<file path="src/rtl/priority_request_scheduler.sv">
`default_nettype none
// ============================================================================
//  Module   : priority_request_scheduler
//  Purpose  : Front stage for a 4-input priority encoder. Rising edges on
//             p3..p0 set sticky pending bits. The highest-priority pending
//             channel is offered downstream over a valid/ready handshake.
//             An offer is held stable until it is accepted, and there is no
//             preemption. Each channel has a saturating service counter.
//             Priority order: p3 highest, p0 lowest.
//  Ports    : clk, rst           - clock, synchronous active-high reset
//             p3..p0             - request lines
//             y_valid/y_ready    - offer handshake
//             y_idx, y_onehot    - offered channel (one-hot is 0 when idle)
//             pending            - sticky pending bits {p3,p2,p1,p0}
//             cnt_sel, cnt_out   - read mux over the per-channel counters
//  Revision : 1.0 - initial release
// ============================================================================
module priority_request_scheduler #(
    parameter int CNT_W = 8
) (
    input  logic             clk,
    input  logic             rst,
    input  logic             p3,
    input  logic             p2,
    input  logic             p1,
    input  logic             p0,
    output logic             y_valid,
    input  logic             y_ready,
    output logic [1:0]       y_idx,
    output logic [3:0]       y_onehot,
    output logic [3:0]       pending,
    input  logic [1:0]       cnt_sel,
    output logic [CNT_W-1:0] cnt_out
);

    localparam logic [CNT_W-1:0] c_cnt_max = {CNT_W{1'b1}};

    typedef enum logic [0:0] {
        ST_IDLE  = 1'b0,
        ST_OFFER = 1'b1
    } state_t;

    state_t           r_state_q,    w_state_d;
    logic [3:0]       r_prev_q,     w_prev_d;
    logic [3:0]       r_pending_q,  w_pending_d;
    logic             r_y_valid_q,  w_y_valid_d;
    logic [1:0]       r_y_idx_q,    w_y_idx_d;
    logic [3:0]       r_y_onehot_q, w_y_onehot_d;
    logic [CNT_W-1:0] r_cnt_q [4];
    logic [CNT_W-1:0] w_cnt_d [4];

    logic [3:0] w_req;
    logic [3:0] w_rise;
    logic [3:0] w_clr;

    always_comb begin
        w_req        = {p3, p2, p1, p0};
        // A rise re-arms a channel; a level held high never re-requests.
        w_rise       = w_req & ~r_prev_q;
        w_prev_d     = w_req;
        w_state_d    = r_state_q;
        w_y_valid_d  = r_y_valid_q;
        w_y_idx_d    = r_y_idx_q;
        w_y_onehot_d = r_y_onehot_q;
        w_clr        = 4'b0000;
        for (int i = 0; i < 4; i++) begin
            w_cnt_d[i] = r_cnt_q[i];
        end

        case (r_state_q)
            ST_IDLE: begin
                if (r_pending_q != 4'b0000) begin
                    if (r_pending_q[3])      w_y_idx_d = 2'd3;
                    else if (r_pending_q[2]) w_y_idx_d = 2'd2;
                    else if (r_pending_q[1]) w_y_idx_d = 2'd1;
                    else                     w_y_idx_d = 2'd0;
                    w_y_onehot_d = 4'b0001 << w_y_idx_d;
                    w_y_valid_d  = 1'b1;
                    w_state_d    = ST_OFFER;
                end
            end
            ST_OFFER: begin
                // The offer is frozen until accepted; new requests only
                // accumulate in the pending bits.
                if (y_ready) begin
                    w_clr[r_y_idx_q] = 1'b1;
                    if (r_cnt_q[r_y_idx_q] != c_cnt_max) begin
                        w_cnt_d[r_y_idx_q] = r_cnt_q[r_y_idx_q] + CNT_W'(1);
                    end
                    w_y_valid_d  = 1'b0;
                    w_y_onehot_d = 4'b0000;
                    w_state_d    = ST_IDLE;
                end
            end
            default: begin
                w_state_d = ST_IDLE;
            end
        endcase

        // The set term is OR-ed last so that a rise on the edge where the
        // same channel is accepted survives as a fresh request.
        w_pending_d = (r_pending_q & ~w_clr) | w_rise;
    end

    always_ff @(posedge clk) begin
        if (rst) begin
            r_state_q    <= ST_IDLE;
            r_prev_q     <= 4'b0000;
            r_pending_q  <= 4'b0000;
            r_y_valid_q  <= 1'b0;
            r_y_idx_q    <= 2'd0;
            r_y_onehot_q <= 4'b0000;
            for (int i = 0; i < 4; i++) begin
                r_cnt_q[i] <= '0;
            end
        end else begin
            r_state_q    <= w_state_d;
            r_prev_q     <= w_prev_d;
            r_pending_q  <= w_pending_d;
            r_y_valid_q  <= w_y_valid_d;
            r_y_idx_q    <= w_y_idx_d;
            r_y_onehot_q <= w_y_onehot_d;
            for (int i = 0; i < 4; i++) begin
                r_cnt_q[i] <= w_cnt_d[i];
            end
        end
    end

    assign y_valid  = r_y_valid_q;
    assign y_idx    = r_y_idx_q;
    assign y_onehot = r_y_onehot_q;
    assign pending  = r_pending_q;
    assign cnt_out  = r_cnt_q[cnt_sel];

endmodule
`default_nettype wire

</file>
<file path="config.mk">
export PLATFORM = ihp-sg13g2
export DESIGN_NAME = priority_request_scheduler
export DESIGN_NICKNAME = d
export VERILOG_FILES = /design/src/rtl/priority_request_scheduler.sv
export SDC_FILE = /design/constraint.sdc
export NUM_CORES = 1
export LEC_CHECK = 0
export ABC_AREA = 1
export BUFFER_PORTS_ARGS = -buffer_cell sg13g2_buf_2
export CAP_MARGIN = 0
export CORE_ASPECT_RATIO = 0.6
export CORE_MARGIN = 24
export CORE_UTILIZATION = 62
export CTS_BUF_LIST = sg13g2_buf_2
export CTS_CLUSTER_DIAMETER = 60
export DETAILED_ROUTE_END_ITERATION = 10
export PLACE_DENSITY = 0.85
export SLEW_MARGIN = 20
export SYNTH_ARGS = -nofsm -noshare
export SYNTH_HDL_FRONTEND = slang
export SYNTH_SLANG_ARGS = --single-unit
</file>
<file path="constraint.sdc">
create_clock -name clk -period 4.7 [get_ports clk]
set_clock_uncertainty 0.1 [all_clocks]
set_input_delay 0.235 -clock clk [delete_from_list [all_inputs] [get_ports clk]]
set_output_delay 0.235 -clock clk [all_outputs]
set_load 0.005 [all_outputs]
</file>
==> impl_results.md, run 1 <==
* P&R area growth vs syn at 14.0%
* Max-cap viol count at 0
* Worst EP arrival at 2.30 ns
* Worst-skew pair later-pin latency at 0.28 ns
* Tapcell Cnt at 0
* # IOs at 28
* CTS max path bufs at 2
* Synth Flop Type: dfrbpq_1
* Post-CTS setup buffer count at 0
* Htree depth at 3
* Critical path type: reg -> reg
* CP max FO at 8
* Area of the mapped netlist at 5200 um2
* Period minus WS final at 2.25 ns
* Initial antenna violation count at 0
* Synthesized flop and latch total at 50
* Share of cells above drive strength 1 at 0.130
* Least-Margin Pin Slew at 0.521 ns
* Fillers at 407
* Worst min-delay path class: reg -> reg
* Nets at 476
* Netlist cell types at 28
* Peak supply drop at ~2.3 mV
* RSZ-0062 raised after global routing: false
* Synth Warn # at 1
* Clk sinks at 50
* Fin. max-slew vios at 0
* DIE HEIGHT at 119 um
* GPL Wtd Cong at 0.490
* CP required at 4.76 ns
* Vias in the first global route at 2630
* Total CTS buffers at 9
* First drt pass iteration count at 4
* Post-DP HPWL at 8260 um
* Endpoints failing setup at 0
* Full die area at ~20000 um2
* Via count at 2718
* Final ANT Viol Nets at 0
* Hold slack at 0.205 ns
* Number of remaining DRC errors at 0
* Power Density at 146 nW/um2
* Yosys top cell by area: dfrbpq_1
* Max_slew headroom at 0.792
* FMAX at ~0.44 GHz
* Leading post-synthesis cells by cell area: dfrbpq_1, nand2_1, nand3_1
* Post-CTS sizing at 0
* First-pass GRT wire length at 16700 um
* Port Buffers at 27
* Starting Density at 0.647
* Post-route setup slack at 2.45 ns
* Via-to-Cell Ratio at 5.77
* Post-synth top area share at 0.471
* Die Span X at 166 um
* Largest net degree at the start of global routing at 9
* Setup crit end kind: register
* Ant. Diodes at 0
* Clock Root Buffer: buf_2
* Rows at 18
* Pins over their fanout limit at 0
* Clk slew on worst S/H paths at around 0.090 ns
* Top-count cell post-synth: nand2_1
* Gr ovfl total at 0
* Leak at 149 nW
* Synth Area per Inst at 14.1 um2
* Critical Path Start Type: register
* Area of the core at 8030 um2
* Mapped Cells at 368
* Outcome: finished, final reports clean
* GR Util All Layers at 0.0744
* Setup WS pre-CTS at 2.56 ns
* Initial DRC Count at between 200 and 300
* WL/cell at ~23 um
* Sequential share of the synthesized area at 0.471
* Fin Setup TNS at 0 ns
* CTS tree: done
* Post-synth top cells: nand2_1, dfrbpq_1, nor2_1
* Final Hold Viols at 0
* Post-Route WL at 10900 um
* Tcrit/Tclk final at 0.478
[final cells by class]
| cell class | instances | area, um2 | area share |
|---|---|---|---|
| sequential | 50 | 2450 | 0.413 |
| multi-input combinational | 272 | 2320 | 0.391 |
| timing repair buffer | 55 | 503 | 0.0848 |
| tie | 50 | 363 | 0.0612 |
| inverter | 29 | 181 | 0.0306 |
| clock buffer | 9 | 81.6 | 0.0138 |
| clock inverter | 6 | 32.7 | 0.00551 |
[stage by stage]
| stage | utilization | std cells | power (mW) | cell area [um2] |
|---|---|---|---|---|
| floorplan | - | 417 | 0.708 | 5560 |
| global placement | 0.711 | 450 | 0.733 | 5720 |
| detailed placement | 0.711 | 450 | 0.737 | 5720 |
| CTS | 0.726 | 465 | 0.864 | 5830 |
| global route | 0.738 | 471 | 0.899 | 5930 |
| finish | 0.738 | 471 | 0.868 | 5930 |
[flip-flops by register name, summed over array words and instances (netlist names), named ones only]
register / count
pending: 4
r_cnt_q: 32
r_prev_q: 4
r_state_q: 1
y_idx: 2
y_onehot: 4
y_valid: 1
[logic make-up after synthesis]
| family | share of synthesized area |
|---|---|
| AND/OR/NAND/NOR | 0.329 |
| AO/OA/AOI/OAI | 0.108 |
| flip-flops | 0.471 |
| buffers and inverters | 0.0823 |
| XOR/XNOR | 0.00837 |
| other | 0.00140 |
[where the power goes]
group,switching [mW],internal (mW),total [mW]
combinational,0.0759,0.0422,0.118
clock,0.0942,0.0419,0.136
sequential,0.0152,0.598,0.613
[worst max-delay path, stage by stage, from the launching register on]
cell and delay (ns):
dfrbpq_1 0.32, buf_1 0.24, a21oi_1 0.13, a22oi_1 0.19, nand3_1 0.23, nor3_2 0.14, nand3_1 0.33, buf_1 0.22
nand3_1 0.07, nand2_1 0.07, nor2_1 0.08
[metal layers]
metal | wire length [um] | global-route usage
Metal5 | 0 | 0
Metal4 | 673 | 0.00439
Metal3 | 5050 | 0.127
Metal2 | 5150 | 0.173
[placed cells by master (no fill, tap or decap)]
cell / synthesis / final
inv_4: 1 / 1
nor3_1: 5 / 5
buf_2: 4 / 36
o21ai_1: 11 / 11
a21oi_1: 33 / 33
nand2_1: 83 / 83
nand2b_1: 3 / 3
dlygate4sd3_1: 0 / 6
buf_1: 6 / 22
nand4_1: 1 / 1
tiehi: 1 / 50
nor2_2: 13 / 13
nor2b_1: 5 / 5
dfrbpq_1: 50 / 50
nor4_1: 1 / 1
inv_8: 1 / 1
a21o_1: 1 / 1
nand3_1: 41 / 41
inv_2: 3 / 3
nor2_1: 50 / 50
inv_1: 24 / 30
a22oi_1: 14 / 14
nand2_2: 6 / 6
xnor2_1: 3 / 3
and2_1: 1 / 1
nor3_2: 1 / 1
[worst paths after layout]
kind	from	endpoint	slack, ns	cells past startpoint
setup / recovery	register	r_cnt_q[0][2]	2.45	10
hold / removal	y_valid	y_valid	0.21	2
setup reg to reg	register	r_cnt_q[0][2]	2.45	10
hold reg to reg	y_valid	y_valid	0.21	2
[repair_timing]
item / in CTS / in global routing
endpoints found under the hold margin: 0 / 7
setup endpoints to repair: 0 / 0
hold buffers: 0 / 6
(Power assumes the default switching activity.)
==> run 2: changes to the inputs <==
--- a/config.mk
+++ b/config.mk
@@ -10,11 +10,11 @@
 export CAP_MARGIN = 0
 export CORE_ASPECT_RATIO = 0.6
 export CORE_MARGIN = 24
-export CORE_UTILIZATION = 62
+export CORE_UTILIZATION = 61
 export CTS_BUF_LIST = sg13g2_buf_2
 export CTS_CLUSTER_DIAMETER = 60
 export DETAILED_ROUTE_END_ITERATION = 10
-export PLACE_DENSITY = 0.85
+export PLACE_DENSITY = 0.84
 export SLEW_MARGIN = 20
 export SYNTH_ARGS = -nofsm -noshare
 export SYNTH_HDL_FRONTEND = slang
==> constraint.sdc (replaced) <==
create_clock -name clk -period 2.17 [get_ports clk]
set_clock_uncertainty 0.1 [all_clocks]
set_input_delay 0.1085 -clock clk [delete_from_list [all_inputs] [get_ports clk]]
set_output_delay 0.1085 -clock clk [all_outputs]
set_load 0.005 [all_outputs]
==> run 2 against run 1 <==
Power up 120%. Sequential cell count unchanged. Sequential power up 120%. Final area up 0.52%. First-iteration DRC count down 40%. Count of clock-buffer cells in the layout unchanged. Critical path type unchanged. Critical endpoint is now r_cnt_q[2][5]. Largest power group unchanged. Highest routed layer is now Metal5.
==> impl_results.md, run 2 (synthesis gave the netlist of run 1 again) <==
* Buffers & Inverters on Critical Path at 3
* Total power at 1.87 mW
* Least-Margin Pin Slew at 0.570 ns
* Leak at ~150 nW
* Seq pwr share at 0.710
* Initial antenna violation count at 0
* CP cell instances: buf_2 > nand2_1 > nand3_1 > nand2_1 > nor2_2 > nand3_1 > nor3_2 > nand3_1 > buf_4 > buf_2 > nand3_1 > nand2_1 > nor2_2
* RSZ-0062 raised after global routing: false
* Htree depth at 3
* Logic pwr share at 0.137
* Max_slew headroom at 0.773
* Internal cell power at 1.48 mW
* Via-to-Cell Ratio at 5.73
* Clk sinks at 50
* DRT Metal2 WL at between 4000 and 5000 um
* Critical Path Start Type: register
* # IOs at 28
* CP max FO at 8
* Hold slack at 0.0875 ns
* Period minus WS final at 1.91 ns
* Power Density at around 310 nW/um2
* Post-DP HPWL at 8400 um
* Outcome: finished, final reports clean
* Clk pwr share at 0.153
* Die Span X at 167 um
* P&R area growth vs syn at 14.5%
* Peak supply drop at 4.44 mV
* Critical Path Most Common Cell: nand3_1
* CP required at roughly 2.2 ns
* Routed wl Metal3 at about 5300 um
* CTS tree: done
* Most common cell after layout, fill and taps aside: nand2_1
* Starting Density at 0.642
* Clk slew on worst S/H paths at 0.08 ns
* Critical path type: reg -> reg
* Via count at approximately 2700
* Tcrit/Tclk final at 0.880
* Rows at 18
* DIE HEIGHT at 120 um
* Setup crit end kind: register
* Wire length on Metal4 at 716 um
* Psw at 0.391 mW
* Biggest register: r_cnt_q
* Max-cap viol count at 0
* Nets at 478
* Post-CTS sizing at 0
* Clock Root Buffer: buf_2
* Vias in the first global route at approximately 2700
* GPL Wtd Cong at 0.490
* Ant. Diodes at 0
* Largest net degree at the start of global routing at 9
* Final ANT Viol Nets at 0
* Gr ovfl total at 0
* Fillers at about 400
* Full die area at 20000 um2
* Tapcell Cnt at 0
* Worst EP arrival at 1.96 ns
* Post-Route WL at 10800 um
* DP Area at 5730 um2
* Worst-skew pair later-pin latency at 0.27 ns
* Max reg flops at 32
* Pins over their fanout limit at 0
* Fin. max-slew vios at 0
* Area of the core at 8100 um2
* Final Hold Viols at 0
* Initial DRC Count at 173
* Endpoints failing setup at 0
* Number of remaining DRC errors at 0
* Top Family by Delay on Critical Path: simple AND/OR/NAND/NOR gates
* Sw Share at 0.209
* First drt pass iteration count at 4
* GR Util All Layers at 0.0746
* Design area at 5960 um2
* WL/cell at 22.8 um
* Share of cells above drive strength 1 at 0.142
* Crit path max-delay cell type: dfrbpq_1
* Total CTS buffers at 9
* Fin Setup TNS at 0 ns
* Port Buffers at 27
* First-pass GRT wire length at approximately 17000 um
* CTS max path bufs at 2
* FMAX at roughly 0.52 GHz
* Max stage delay on crit path at between 0.3 and 0.4 ns
* Worst min-delay path class: in -> reg
* Commonest cells after routing, fill and taps aside: nand2_1, nor2_1, dfrbpq_1, tiehi
run 2: worst paths after layout:
check,endpoint,slack (ns),depth (start not counted),from
min reg2reg,y_valid,0.21,2,y_valid
max,r_cnt_q[2][5],0.26,13,register
max reg2reg,r_cnt_q[2][5],0.26,13,register
min,y_valid,0.09,4,y_ready
run 2: final cells by class:
class	instances	area (um2)	area share
tie	50	363	0.0609
inverter	29	181	0.0305
clock inverter	6	32.7	0.00548
clock buffer	9	81.6	0.0137
sequential	50	2450	0.411
timing repair buffer	57	533	0.0895
multi-input combinational	272	2320	0.389
run 2: repair_timing:
action                                 CTS  global route
setup buffers                            0             1
setup endpoints to repair                0            27
hold buffers                             6             0
endpoints found under the hold margin    8             0
run 2: worst min-delay path: stages:
cell	delay, ns
buf_2	0.05
nand2_1	0.13
nand2_1	0.10
a21oi_1	0.04
run 2: layer usage:
metal	GRT usage	vias up	share of wire
Metal1	-	1393	-
Metal2	0.162	1180	0.43
Metal3	0.137	129	0.49
Metal4	0.00161	8	0.066
Metal5	0	-	0.010
run 2: power groups by stage:
stage	registers [mW]	logic (mW)	clock network, mW
2_1_floorplan	1.34	0.190	0
5_1_grt	1.33	0.288	0.327
3_3_place_gp	1.35	0.236	0
3_5_place_dp	1.35	0.244	0
4_1_cts	1.33	0.252	0.290
6_report	1.33	0.256	0.287
run 2: through the flow:
step	cells	utilization	setup slack [ns]
2_1_floorplan	417	-	0.713
3_3_place_gp	451	0.708	0.280
3_5_place_dp	451	0.708	0.124
4_1_cts	472	0.734	0.0915
5_1_grt	473	0.736	0.126
6_report	473	0.736	0.260
==> run 3: changes to the inputs <==
--- a/config.mk
+++ b/config.mk
@@ -15,6 +15,7 @@
 export CTS_CLUSTER_DIAMETER = 60
 export DETAILED_ROUTE_END_ITERATION = 10
 export PLACE_DENSITY = 0.84
+export SETUP_SLACK_MARGIN = 0.5
 export SLEW_MARGIN = 20
 export SYNTH_ARGS = -nofsm -noshare
 export SYNTH_HDL_FRONTEND = slang
==> constraint.sdc (replaced) <==
create_clock -name clk -period 2 [get_ports clk]
set_clock_uncertainty 0.1 [all_clocks]
set_input_delay 0.1 -clock clk [delete_from_list [all_inputs] [get_ports clk]]
set_output_delay 0.1 -clock clk [all_outputs]
set_load 0.005 [all_outputs]
==> run 3 against run 2 <==
Largest cell class is now multi-input gates. Global-route usage increased by 0.76 points. Setup slack improved by 0.10 ns. Highest routed layer unchanged. Combinational power up 39%. Sequential share of layout area down 3.2 points. Clock power is 12% higher. Core utilization up 6.3 points.
==> impl_results.md, run 3 (synthesis gave the netlist of run 1 again) <==
* Outcome: finished, final reports clean
* Clk sinks at 50
* Ant. Diodes at 0
* Utilization after layout at 0.799
* Clk slew on worst S/H paths at 0.09 ns
* Setup crit end kind: register
* Peak supply drop at 5.77 mV
* WL/cell at 25.2 um
* Max_slew headroom at 0.784
* P&R area growth vs syn at 24.3%
* Critical Path Start Type: register
* First-pass GRT wire length at 18600 um
* Fin Setup TNS at 0 ns
* RR Endpoint: r_cnt_q[2][6]
* Post-route setup slack at 0.362 ns
* CTS max path bufs at 2
* Post-Route WL at 12600 um
* CP max FO at 6
* Total CTS buffers at 9
* Endpoints failing setup at 0
* Commonest cells after routing, fill and taps aside: nand2_1, tiehi, dfrbpq_1
* RSZ-0062 raised after global routing: true
* Via count at 2940
* Power Density at 328 nW/um2
* GR Util All Layers at 0.0822
* Tcrit/Tclk final at 0.819
* Via-to-Cell Ratio at 5.89
* First drt pass iteration count at 4
* Biggest register: r_cnt_q
* Clock Root Buffer: buf_2
* Most common cell after layout, fill and taps aside: nand2_1
* # IOs at 28
* DIE HEIGHT at 120 um
* Fillers at 324
* Post-Place Cells at 455
* Layout Cells excl Fill at 499
* Post-DP HPWL at 8340 um
* Full die area at 20000 um2
* Max-cap viol count at 0
* Die Span X at about 170 um
* Starting Density at 0.642
* Setup WS pre-CTS at about 0.081 ns
* Area of the core at 8100 um2
* Worst reg2reg path depth at 13
* Htree depth at 3
* Rows at 18
* Gr ovfl total at 0
* Critical path type: reg -> reg
* Share of cells above drive strength 1 at 0.236
* Reg2Reg Setup Slack at ~0.36 ns
* Worst Hold Path EP: r_state_q
* Nets at a little over 500
* Pins over their fanout limit at 0
* Initial DRC Count at 249
* FMAX at 0.611 GHz
* Port Buffers at 27
* Initial antenna violation count at 0
* Least-Margin Pin Slew at 0.540 ns
* Number of remaining DRC errors at 0
* Worst EP arrival at 1.70 ns
* HP Start: y_ready
* GPL Wtd Cong at 0.503
* Final ANT Viol Nets at 0
* Fin. max-slew vios at 0
* Worst min-delay path class: in -> reg
* Tapcell Cnt at 0
* Worst-skew pair later-pin latency at 0.28 ns
* Vias in the first global route at 2815
* Leak at 143 nW
* CP required at 2.06 ns
* Hold depth at 4
* Period minus WS final at 1.64 ns
* Max reg flops at 32
* CTS tree: done
* Final Hold Viols at 0
* Largest net degree at the start of global routing at 9
## run 3: area by class of cell
cell class | count | area [um2] | area share
multi-input cells | 272 | 2460 | 0.380
inverters | 29 | 194 | 0.0300
clock buffers | 9 | 81.6 | 0.0126
flip-flops and latches | 50 | 2450 | 0.379
repair buffers | 83 | 885 | 0.137
tie cells | 50 | 363 | 0.0561
clock inverters | 6 | 32.7 | 0.00505
## run 3: metrics by stage
step / total power [mW] / hold WS (ns) / area [um2]
finish: 2.12 / 0.0750 / 6470
global route: 2.20 / 0.0644 / 6470
CTS: 2.08 / 0.0544 / 6280
detailed placement: 1.74 / 0.164 / 5760
global placement: 1.72 / 0.162 / 5760
floorplan: 1.66 / 0.0901 / 5560
## run 3: routing by layer
layer / track usage / routed length (um) / part of all wire / up-vias
Metal1: - / - / - / 1448
Metal2: 0.191 / 5870 / 0.47 / 1281
Metal3: 0.142 / 5600 / 0.44 / 195
Metal4: 0.00115 / 1020 / 0.081 / 16
Metal5: 0 / 104 / 0.0083 / -
## run 3: worst max-delay path, stage by stage, from the launching register on
cell and delay, ns:
dfrbpq_2 0.23, buf_8 0.09, inv_8 0.04, buf_16 0.07, nand2_2 0.04, a22oi_1 0.14
nand3_1 0.17, nor3_2 0.11, nand3_1 0.12, buf_2 0.13, nand2_2 0.07, buf_1 0.10
nand2_2 0.05, a21oi_2 0.06
## run 3: how the worst max path moves through the flow
stage	from	endpoint	cells past startpoint
final	register	r_cnt_q[2][6]	13
after global routing	register	r_cnt_q[0][6]	12
after CTS	register	r_cnt_q[3][2]	14
after detailed placement	register	r_cnt_q[1][2]	13
after global placement	register	r_cnt_q[2][0]	13
after floorplan	register	r_cnt_q[3][0]	13
## run 3: what timing repair did
item | CTS | global route
endpoints found under the setup margin | 32 | 33
hold endpoints to repair | 8 | 0
hold buffers | 8 | 0
resized for setup | 41 | 30
pin swaps | 11 | 13
setup buffers | 14 | 7
## run 3: where the power goes
part	internal, mW	switching (mW)	total (mW)
sequential	1.41	0.0365	1.44
clock	0.0986	0.224	0.322
combinational	0.143	0.211	0.355
